==> config.mk <==
export PLATFORM = ihp-sg13g2
export DESIGN_NAME = sigmoid
export DESIGN_NICKNAME = d
export VERILOG_FILES = /design/src/rtl/sigmoid.sv
export SDC_FILE = /design/constraint.sdc
export NUM_CORES = 1
export LEC_CHECK = 0
export BUFFER_PORTS_ARGS = -buffer_cell sg13g2_buf_4
export CORE_MARGIN = 22
export CORE_UTILIZATION = 35
export DETAILED_ROUTE_END_ITERATION = 12
export GPL_ROUTABILITY_DRIVEN = 0
export MAX_ROUTING_LAYER = Metal4
export PLACE_DENSITY = 0.64
export SYNTH_ARGS = -nofsm -noshare
export SYNTH_HDL_FRONTEND = slang
export SYNTH_SLANG_ARGS = --single-unit
==> constraint.sdc <==
create_clock -name clock -period 1.7 [get_ports clock]
set_input_delay 0.085 -clock clock [delete_from_list [all_inputs] [get_ports clock]]
set_output_delay 0.085 -clock clock [all_outputs]
set_load 0.005 [all_outputs]
==> src/rtl/sigmoid.sv <==
`default_nettype none
// ============================================================================
// Module   : sigmoid
// Purpose  : Registered piecewise-linear sigmoid approximation in signed
//            fixed point, one result per clock with a single cycle of latency.
// Revision : 1.0 - initial release
// ============================================================================
module sigmoid #(
    parameter int BITS = 16,
    parameter int FRAC = 8
) (
    input  logic            clock,
    input  logic            rst,
    input  logic [BITS-1:0] x,
    input  logic            in_valid,
    output logic [BITS-1:0] alfa,
    output logic            out_valid
);

    // Breakpoints and offsets, all scaled by 2^FRAC
    localparam logic [BITS-1:0] c_one     = BITS'(1 << FRAC);
    localparam logic [BITS-1:0] c_sat     = BITS'(5 << FRAC);
    localparam logic [BITS-1:0] c_knee    = BITS'((19 << FRAC) >> 3);
    localparam logic [BITS-1:0] c_off_hi  = BITS'((27 << FRAC) >> 5);
    localparam logic [BITS-1:0] c_off_mid = BITS'((5 << FRAC) >> 3);
    localparam logic [BITS-1:0] c_off_lo  = BITS'(1 << (FRAC - 1));
    localparam logic [BITS-1:0] c_max_pos = {1'b0, {(BITS-1){1'b1}}};
    localparam logic [BITS-1:0] c_min_neg = {1'b1, {(BITS-1){1'b0}}};

    logic            w_neg;
    logic [BITS-1:0] w_mag;
    logic [BITS-1:0] w_y;
    logic [BITS-1:0] w_res;
    logic [BITS-1:0] alfa_d;
    logic [BITS-1:0] alfa_q;
    logic            out_valid_d;
    logic            out_valid_q;

    always_comb begin
        w_neg = x[BITS-1];
        // The most-negative input has no positive twin, so clamp it
        if (x == c_min_neg) begin
            w_mag = c_max_pos;
        end else if (w_neg) begin
            w_mag = '0 - x;
        end else begin
            w_mag = x;
        end

        if (w_mag >= c_sat) begin
            w_y = c_one;
        end else if (w_mag >= c_knee) begin
            w_y = (w_mag >> 5) + c_off_hi;
        end else if (w_mag >= c_one) begin
            w_y = (w_mag >> 3) + c_off_mid;
        end else begin
            w_y = (w_mag >> 2) + c_off_lo;
        end

        w_res       = w_neg ? (c_one - w_y) : w_y;
        alfa_d      = in_valid ? w_res : alfa_q;
        out_valid_d = in_valid;
    end

    always_ff @(posedge clock) begin
        if (rst) begin
            alfa_q      <= '0;
            out_valid_q <= 1'b0;
        end else begin
            alfa_q      <= alfa_d;
            out_valid_q <= out_valid_d;
        end
    end

    assign alfa      = alfa_q;
    assign out_valid = out_valid_q;

endmodule
`default_nettype wire

==> results of run 1 <==
==> logic make-up (layout without fill, tap and decap cells) <==
group / after synthesis / in the layout
and+or+nand+nor: 101 / 101
muxes: 7 / 7
buffers and inverters: 25 / 99
xor gates and xnor gates: 9 / 9
AOI/OAI and AO/OA: 58 / 58
DFF: 10 / 10
other: 2 / 17
==> layout make-up <==
type / instances / area (um^2) / share of cell area
clock buffers: 3 / 43.5 / 0.0130
inverters: 9 / 49.0 / 0.0146
multi-input cells: 175 / 1790 / 0.533
flip-flops and latches: 10 / 490 / 0.146
tie cells: 17 / 123 / 0.0368
repair buffers: 87 / 858 / 0.256
==> worst max-delay path: stages <==
cell	delay, ps
buf_4	60
or4_1	260
o21ai_1	160
buf_1	110
a21o_1	120
mux2_1	160
nor3_1	120
a221oi_1	120
buf_4	130
a21oi_2	60
mux2_1	170
o21ai_1	80
==> flip-flops by register name, summed over array words and instances, names as in the netlist <==
register   count
alfa           9
out_valid      1
==> stage by stage <==
stage	cells	utilization	hold slack, ps	power, mW	TNS, ps
after floorplan	227	-	138	0.444	-19.6
after global routing	301	0.482	56.9	0.676	-5.27
after CTS	297	0.478	53.2	0.641	0
after global placement	294	0.471	229	0.528	-217
after detailed placement	294	0.471	230	0.528	-184
final	301	0.482	57.2	0.640	0
==> cells in the final DEF, fill, tap and decap left out, types with 8 or more instances in the layout <==
cell	instances
a21oi_1	18
buf_1	52
buf_4	33
dfrbpq_1	10
inv_1	9
nand2_1	28
nand3_1	11
nor2_1	18
nor3_1	8
o21ai_1	23
tiehi	10
==> timing repair <==
action	4_1_cts	5_1_grt
setup buffers	0	4
setup endpoints to repair	0	1
gates resized for setup	0	1
==> power by group through the flow <==
stage	combinational (mW)	sequential [mW]	clock, mW
floorplan	0.111	0.333	0
global placement	0.195	0.333	0
detailed placement	0.195	0.333	0
CTS	0.196	0.330	0.116
global route	0.223	0.330	0.122
finish	0.199	0.330	0.111
==> worst max path at each step <==
stage,endpoint,depth (start not counted)
after CTS,alfa[5],11
after global placement,alfa[5],11
after global routing,alfa[5],11
after detailed placement,alfa[5],11
final,alfa[5],12
after floorplan,alfa[4],11
==> metal layers <==
metal | track usage | part of all wire
Metal5 | - | 0
Metal4 | 0 | 0.025
Metal2 | 0.129 | 0.53
Metal3 | 0.0757 | 0.44
==> impl_metrics.csv, run 1 <==
group,metric,value,unit
outcome,status,"finished, final reports clean",
cells_and_area,antenna_cells,0,
timing,drv_fanout,0,
route,wl_metal2,3040,um
timing,finalCritPeriodShare,0.942,
route,via_per_inst,5.53,
floorplanning,tap_cells,0,
placed_design,placed_cell_area,0.00327,mm^2
worst_setup_path,critical_path.startpoint,"x[4]",
placed_design,place_ws,-80.8,ps
timing,max_slew_margin,0.881,
global_route,grt_overflow,0,
worst_setup_path,reg2reg_to,"alfa[6]",
clock_network,cts-hold-fix-buffers,0,
worst_setup_path,crit_path_end_kind,"flop",
logic_synthesis,synth_cells,212,
global_route,antenna_found_initial,0,
timing,skew,0,ps
clock_network,cts-buffers-inserted,3,
logic_synthesis,synth_warnings,1,
clock_network,clkSinkCount,10,
timing,min_period,1600,ps
floorplanning,rows,22,
clock_network,cts_max_path_buffers,2,
logic_synthesis,synth_mux_area_frac,0.0514,
floorplanning,io_pins,36,
worst_setup_path,reg2reg_slack,1180,ps
power_and_ir_drop,static-leakage-power,233,nW
worst_setup_path,rr_worst_depth,3,
worst_hold_path,hp-class,"in2reg",
logic_synthesis,ys_ff_latch,10,
route,avgRoutedWirePerCell,19.0,um
route,drc,0,
logic_synthesis,post-synth-top-count-cell,"nand2_1",
clock_network,cts_root_buffer,"buf_4",
floorplanning,die-area,0.0164,mm^2
logic_synthesis,synth.distinct_cells,33,
logic_synthesis,ys.flop_type,"dfrbpq_1",
timing,fmax,624,MHz
timing,finalWorstSetupSlack,98.5,ps
floorplanning,die_y,128,um
power_and_ir_drop,power.internal,0.487,mW
placed_design,numPortBuffers,28,
global_route,grt_max_degree,9,
route,route.vias.total,1664,
global_route,grt_pass1_vias,1707,
cells_and_area,area_growth,35.5,%
logic_synthesis,avgSynthCellArea,11.7,um^2
floorplanning,start_util,0.356,
global_route,grt_pass1_wl,9490,um
route,wl,5700,um
power_and_ir_drop,p_sw,0.152,mW
logic_synthesis,synthXorXnorAreaFrac,0.0528,
worst_setup_path,crit_fanout,7,
logic_synthesis,synth.top_cell.area_share,0.198,
worst_hold_path,worstHoldEndpoint,"alfa[0]",
run,cap_violations,0,
clock_network,path_clk_slew,40,ps
power_and_ir_drop,powerDensity,191,mW/mm^2
timing,tightest_slew,297,ps
logic_synthesis,synthTopCellsByCount,"28 x nand2_1, 23 x o21ai_1, 19 x a21oi_1, 18 x nor2_1, 12 x buf_1",
clock_network,h-tree-depth,1,
cells_and_area,fillers,464,
worst_hold_path,holdCritStartpoint,"rst",
logic_synthesis,synth_compound_area_frac,0.238,
worst_setup_path,worst_ep_required_time,1740,ps
floorplanning,dieWidth,128,um
logic_synthesis,ys_seq_area_frac,0.198,
logic_synthesis,synth.area.top_cells,"dfrbpq_1 20%, o21ai_1 8.4%, nand2_1 8.2%, a21oi_1 7.0%, nor2_1 5.3%",
route,drt-initial-drc-count,46,
worst_hold_path,hold_depth,2,
logic_synthesis,synth_comb_area_leader,"simple AND/OR/NAND/NOR gates",
placed_design,hpwlAfterDp,4920,um
worst_setup_path,critPathKind,"in2reg",
power_and_ir_drop,netSwitchingFraction,0.238,
route,detail-route-antenna-nets,0,
logic_synthesis,synth_top_cell_by_area,"dfrbpq_1",
power_and_ir_drop,pwr-share-comb,0.310,
clock_network,clk_latency,160,ps
power_and_ir_drop,clkPwrFrac,0.174,
timing,slew_violations,0,
cells_and_area,drive_gt1_frac,0.146,
route,first_pass_iters,4,
power_and_ir_drop,peakVddDrop,1620,uV
logic_synthesis,synthesis.area,0.00247,mm^2
worst_setup_path,arrival,1640,ps
global_route,globalRouteTotalUtil,0.0688,
power_and_ir_drop,power_frac_seq,0.515,
timing,hold_violations,0,
logic_synthesis,yosys.area_share.simple,0.379,
timing,setup_viol,0,
route,wl_metal3,2520,um
worst_setup_path,startpoint_type,"primary input",
route,wl_metal4,142,um
cells_and_area,final_net_count,322,
cells_and_area,fin_area,0.00335,mm^2
clock_network,cts_tree,"done",
worst_setup_path,r2r-start,"alfa[6]",
floorplanning,core,0.00695,mm^2
No activity file was read; power rests on OpenSTA's default activity.
==> run 2: changes to the inputs <==
- CELL_PAD_IN_SITES_DETAIL_PLACEMENT: default -> 1
- CELL_PAD_IN_SITES_GLOBAL_PLACEMENT: default -> 1
- GPL_TIMING_DRIVEN: default -> 1
- PLACE_DENSITY: 0.64 -> 0.82
==> run 2 against run 1 <==
Global-route usage up 1.1 points. Flip-flop and latch count unchanged. Worst setup slack worse by 65 ps. Critical path type unchanged. Critical endpoint unchanged.
==> impl_metrics.csv, run 2 (same netlist as run 1, synthesis figures left out) <==
group,metric,value,unit
outcome,status,"finished, final reports clean",
timing,tightest_slew,213,ps
placed_design,place_ws,-177,ps
power_and_ir_drop,static-leakage-power,200,nW
route,wl,7150,um
worst_hold_path,hp-class,"in2reg",
clock_network,path_clk_slew,40,ps
run,cap_violations,0,
timing,max_slew_margin,0.915,
worst_setup_path,startpoint_type,"primary input",
floorplanning,io_pins,36,
global_route,grt_overflow,0,
timing,slew_violations,0,
timing,hold_slack,57.7,ps
floorplanning,dieWidth,128,um
clock_network,h-tree-depth,1,
cells_and_area,largest_reg_flops,9,
global_route,globalRouteTotalUtil,0.0798,
timing,finalCritPeriodShare,0.980,
cells_and_area,layout_commonest_cell,"buf_1",
floorplanning,core,0.00695,mm^2
power_and_ir_drop,pwr-share-comb,0.336,
clock_network,cts_root_buffer,"buf_4",
cells_and_area,area_growth,40.9,%
route,first_pass_iters,4,
clock_network,cts_tree,"done",
clock_network,cts_max_path_buffers,2,
global_route,antenna_found_initial,0,
global_route,grt_pass1_wl,10900,um
power_and_ir_drop,netSwitchingFraction,0.251,
timing,min_period,1670,ps
power_and_ir_drop,p_sw,0.167,mW
cells_and_area,antenna_cells,0,
worst_setup_path,arrival,1690,ps
floorplanning,tap_cells,0,
worst_hold_path,hold_depth,2,
worst_setup_path,rr_worst_depth,3,
power_and_ir_drop,power,0.664,mW
route,detail-route-antenna-nets,0,
timing,setup_viol,0,
route,highest_layer,"Metal4",
route,wl_metal2,4040,um
route,avgRoutedWirePerCell,23.3,um
route,route.vias.total,1782,
floorplanning,die-area,0.0164,mm^2
power_and_ir_drop,power_frac_seq,0.496,
clock_network,cts-buffers-inserted,3,
timing,skew,0,ps
route,wl_metal4,269,um
cells_and_area,final_cell_mix,"52 x buf_1, 30 x buf_4, 28 x nand2_1",
timing,finalWorstSetupSlack,33.2,ps
global_route,grt_max_degree,9,
power_and_ir_drop,peakVddDrop,2300,uV
clock_network,clk_latency,160,ps
timing,drv_fanout,0,
route,drt-initial-drc-count,106,
cells_and_area,drive_gt1_frac,0.176,
global_route,grt_pass1_vias,1828,
placed_design,hpwlAfterDp,5890,um
timing,rsz0062_at_grt,"yes",
timing,fmax,600,MHz
worst_setup_path,worst_ep_required_time,1730,ps
floorplanning,start_util,0.356,
power_and_ir_drop,powerDensity,191,mW/mm^2
cells_and_area,final_net_count,328,
floorplanning,die_y,128,um
floorplanning,rows,22,
timing,hold_violations,0,
clock_network,clkSinkCount,10,
route,wl_metal3,2830,um
cells_and_area,final_util,0.502,
worst_setup_path,crit_fanout,4,
worst_setup_path,crit_path_end_kind,"flop",
power_and_ir_drop,clkPwrFrac,0.168,
route,drc,0,
placed_design,numPortBuffers,28,
power_and_ir_drop,power.internal,0.498,mW
route,via_per_inst,5.80,
worst_setup_path,critPathKind,"in2reg",
[run 2: stage by stage]
stage,TNS (ps),instance area (um^2),instances
6_report,0,3490,307
5_1_grt,-246,3490,307
4_1_cts,0,3300,296
3_5_place_dp,-1050,3260,293
3_3_place_gp,-464,3260,293
2_1_floorplan,-19.6,2580,227
[run 2: metal layers]
layer   up-vias  global-route usage
Metal1      929                   -
Metal2      808               0.162
Metal3       45              0.0779
Metal4        0                   0
Metal5        -                   -
[run 2: final cells by class]
class / count / area [um^2]
repair buffers: 93 / 962
flip-flops and latches: 10 / 490
clock buffers: 3 / 43.5
fillers: 549 / 3460
inverters: 9 / 49.0
multi-input cells: 175 / 1820
tie cells: 17 / 123
[run 2: what timing repair did]
action,in CTS,in global routing
endpoints found under the setup margin,2,8
hold buffers,0,0
setup buffers,0,11
pin swaps,2,17
gates resized for setup,0,16
[run 2: worst paths after layout]
kind | slack, ps | start | end
setup reg to reg | 1180 | alfa[6] | alfa[6]
setup / recovery | 30 | x[4] | alfa[5]
hold reg to reg | 300 | alfa[0] | alfa[0]
hold / removal | 60 | rst | alfa[0]
[run 2: power by group through the flow]
stage	clock network, mW	registers (mW)	logic (mW)
6_report	0.112	0.330	0.223
3_3_place_gp	0	0.333	0.195
5_1_grt	0.123	0.330	0.246
4_1_cts	0.116	0.330	0.202
2_1_floorplan	0	0.333	0.111
3_5_place_dp	0	0.333	0.201
[run 2: critical path: stages]
cell	delay, ps
buf_16	60
or4_1	260
nor2_2	120
a221oi_1	90
buf_2	110
or3_1	180
buf_1	90
o21ai_1	110
nand4_1	130
buf_2	110
a21oi_2	80
mux2_1	170
o21ai_1	100
==> run 3: changes to the inputs <==
- CORE_MARGIN: 22 -> default
- RECOVER_POWER: default -> 50
- clock period: 1.7 -> 1.35 ns (I/O delays scaled with it)
==> run 3 against run 2 <==
The flow now finishes with violations (negative setup slack). Utilization increased by 9.2 points. Register-to-register slack got worse by 430 ps. Clock power increased by 29%. Clock skew unchanged. Flip-flop and latch count unchanged. Power increased by 37%. Sequential power increased by 25%. First-iteration DRC count increased by 40%. Die area decreased by 14%. Worst setup slack got worse by 420 ps. Wire length increased by 29%. Critical path depth unchanged. Critical path type unchanged. Critical endpoint unchanged. Largest cell class unchanged. Largest power group unchanged.
==> impl_metrics.csv, run 3 (same netlist as run 1, synthesis figures left out) <==
group,metric,value,unit
outcome,status,"finished with violations",
outcome,failed_checks,"negative setup slack",
timing,finalCritPeriodShare,1.28,
timing,hold_violations,0,
worst_setup_path,crit_family,"simple AND/OR/NAND/NOR gates",
worst_setup_path,cp_num_buf_inv,5,
clock_network,path_clk_slew,40,ps
route,route.vias.total,2169,
route,wl,9250,um
route,drc,0,
global_route,antenna_found_initial,0,
placed_design,numPortBuffers,28,
route,via_per_inst,6.11,
worst_setup_path,cp_slowest_stage_delay,270,ps
route,drt-initial-drc-count,148,
clock_network,cts_max_path_buffers,2,
timing,setup_viol,8,
route,first_pass_iters,4,
clock_network,cts_tree,"done",
floorplanning,dieWidth,119,um
worst_setup_path,worstPathCellList,"buf_8, or4_1, nor2_2, a221oi_1, buf_2, buf_4, or3_1, buf_2, o21ai_1, buf_1, nand2_1, mux2_1, o21ai_1",
run,cap_violations,0,
timing,tightest_slew,207,ps
route,avgRoutedWirePerCell,26.1,um
clock_network,cts-buffers-inserted,3,
worst_setup_path,crit_fanout,4,
global_route,grt_pass1_vias,2058,
floorplanning,core,0.00663,mm^2
worst_setup_path,arrival,1760,ps
floorplanning,rows,21,
cells_and_area,final_util,0.594,
cells_and_area,antenna_cells,0,
floorplanning,die-area,0.0142,mm^2
floorplanning,tap_cells,0,
cells_and_area,area_growth,59.3,%
timing,skew,0,ps
power_and_ir_drop,power,0.908,mW
cells_and_area,final_cell_mix,"91 x buf_1, 25 x nand2_1, 23 x o21ai_1",
worst_hold_path,hp-class,"in2reg",
placed_design,place_ws,-504,ps
timing,min_period,1730,ps
cells_and_area,fin_cells,355,
route,detail-route-antenna-nets,0,
clock_network,cts-hold-fix-buffers,0,
worst_setup_path,worst_ep_required_time,1370,ps
placed_design,hpwlAfterDp,6300,um
timing,max_slew_margin,0.917,
floorplanning,io_pins,36,
floorplanning,die_y,119,um
floorplanning,start_util,0.373,
cells_and_area,largest_reg_flops,9,
placed_design,dp.cells,323,
cells_and_area,layout_commonest_cell,"buf_1",
worst_setup_path,critPathKind,"in2reg",
timing,slew_violations,0,
cells_and_area,final_net_count,376,
global_route,grt_pass1_wl,13400,um
worst_setup_path,crit_path_end_kind,"flop",
clock_network,clk_latency,160,ps
power_and_ir_drop,peakVddDrop,1630,uV
global_route,globalRouteTotalUtil,0.115,
power_and_ir_drop,powerDensity,230,mW/mm^2
timing,fmax,577,MHz
cells_and_area,drive_gt1_frac,0.189,
worst_setup_path,crit_path_top_delay_cell,"or4_1",
clock_network,h-tree-depth,1,
timing,drv_fanout,0,
clock_network,cts_root_buffer,"buf_4",
worst_setup_path,startpoint_type,"primary input",
power_and_ir_drop,static-leakage-power,144,nW
clock_network,clkSinkCount,10,
timing,finalWorstSetupSlack,-383,ps
global_route,grt_overflow,0,
global_route,grt_max_degree,8,
timing,rsz0062_at_grt,"yes",
run 3: cell types whose count changed in the layout (fill, tap and decap cells not counted), sizes merged:
| cell | previous run | this run |
|---|---|---|
| buf | 96 | 139 |
| dlygate4sd2 | 0 | 5 |
run 3: layout make-up:
cell class,instances,area (um^2)
inverters,9,49.0
flip-flops and latches,10,490
multi-input cells,175,1860
repair buffers,141,1380
fillers,538,2690
tie cells,17,123
clock buffers,3,43.5
run 3: worst paths after layout:
check | start | endpoint | slack, ps | cells past startpoint
min reg2reg | alfa[8] | alfa[8] | 310 | 2
max | x[5] | alfa[5] | -380 | 13
min | rst | alfa[3] | 40 | 2
max reg2reg | alfa[6] | alfa[6] | 750 | 3
run 3: repair_timing:
item	in CTS	in global routing
setup endpoints to repair	8	9
pin swaps	21	14
gates resized for setup	18	12
gates cloned	0	0
setup buffers	21	11
run 3: stage by stage:
stage          instance area [um^2]  hold WS [ps]  TNS (ps)
6_report                       3940          44.0     -2510
5_1_grt                        3940          43.0     -3470
4_1_cts                        3810          48.6     -1670
3_5_place_dp                   3490           221     -3610
3_3_place_gp                   3490           215     -2900
2_1_floorplan                  2590           120     -2030
run 3: report_power, final:
group / switching, mW / internal (mW)
sequential: 0.00273 / 0.412
combinational: 0.180 / 0.169
clock: 0.0629 / 0.0815
run 3: routing by layer:
metal | up-vias | share of wire | track usage | wire, um
Metal1 | 1031 | - | - | -
Metal4 | 0 | 0.097 | 0.00839 | 893
Metal2 | 1024 | 0.57 | 0.246 | 5320
Metal5 | - | 0 | - | 0
Metal3 | 114 | 0.33 | 0.0961 | 3040
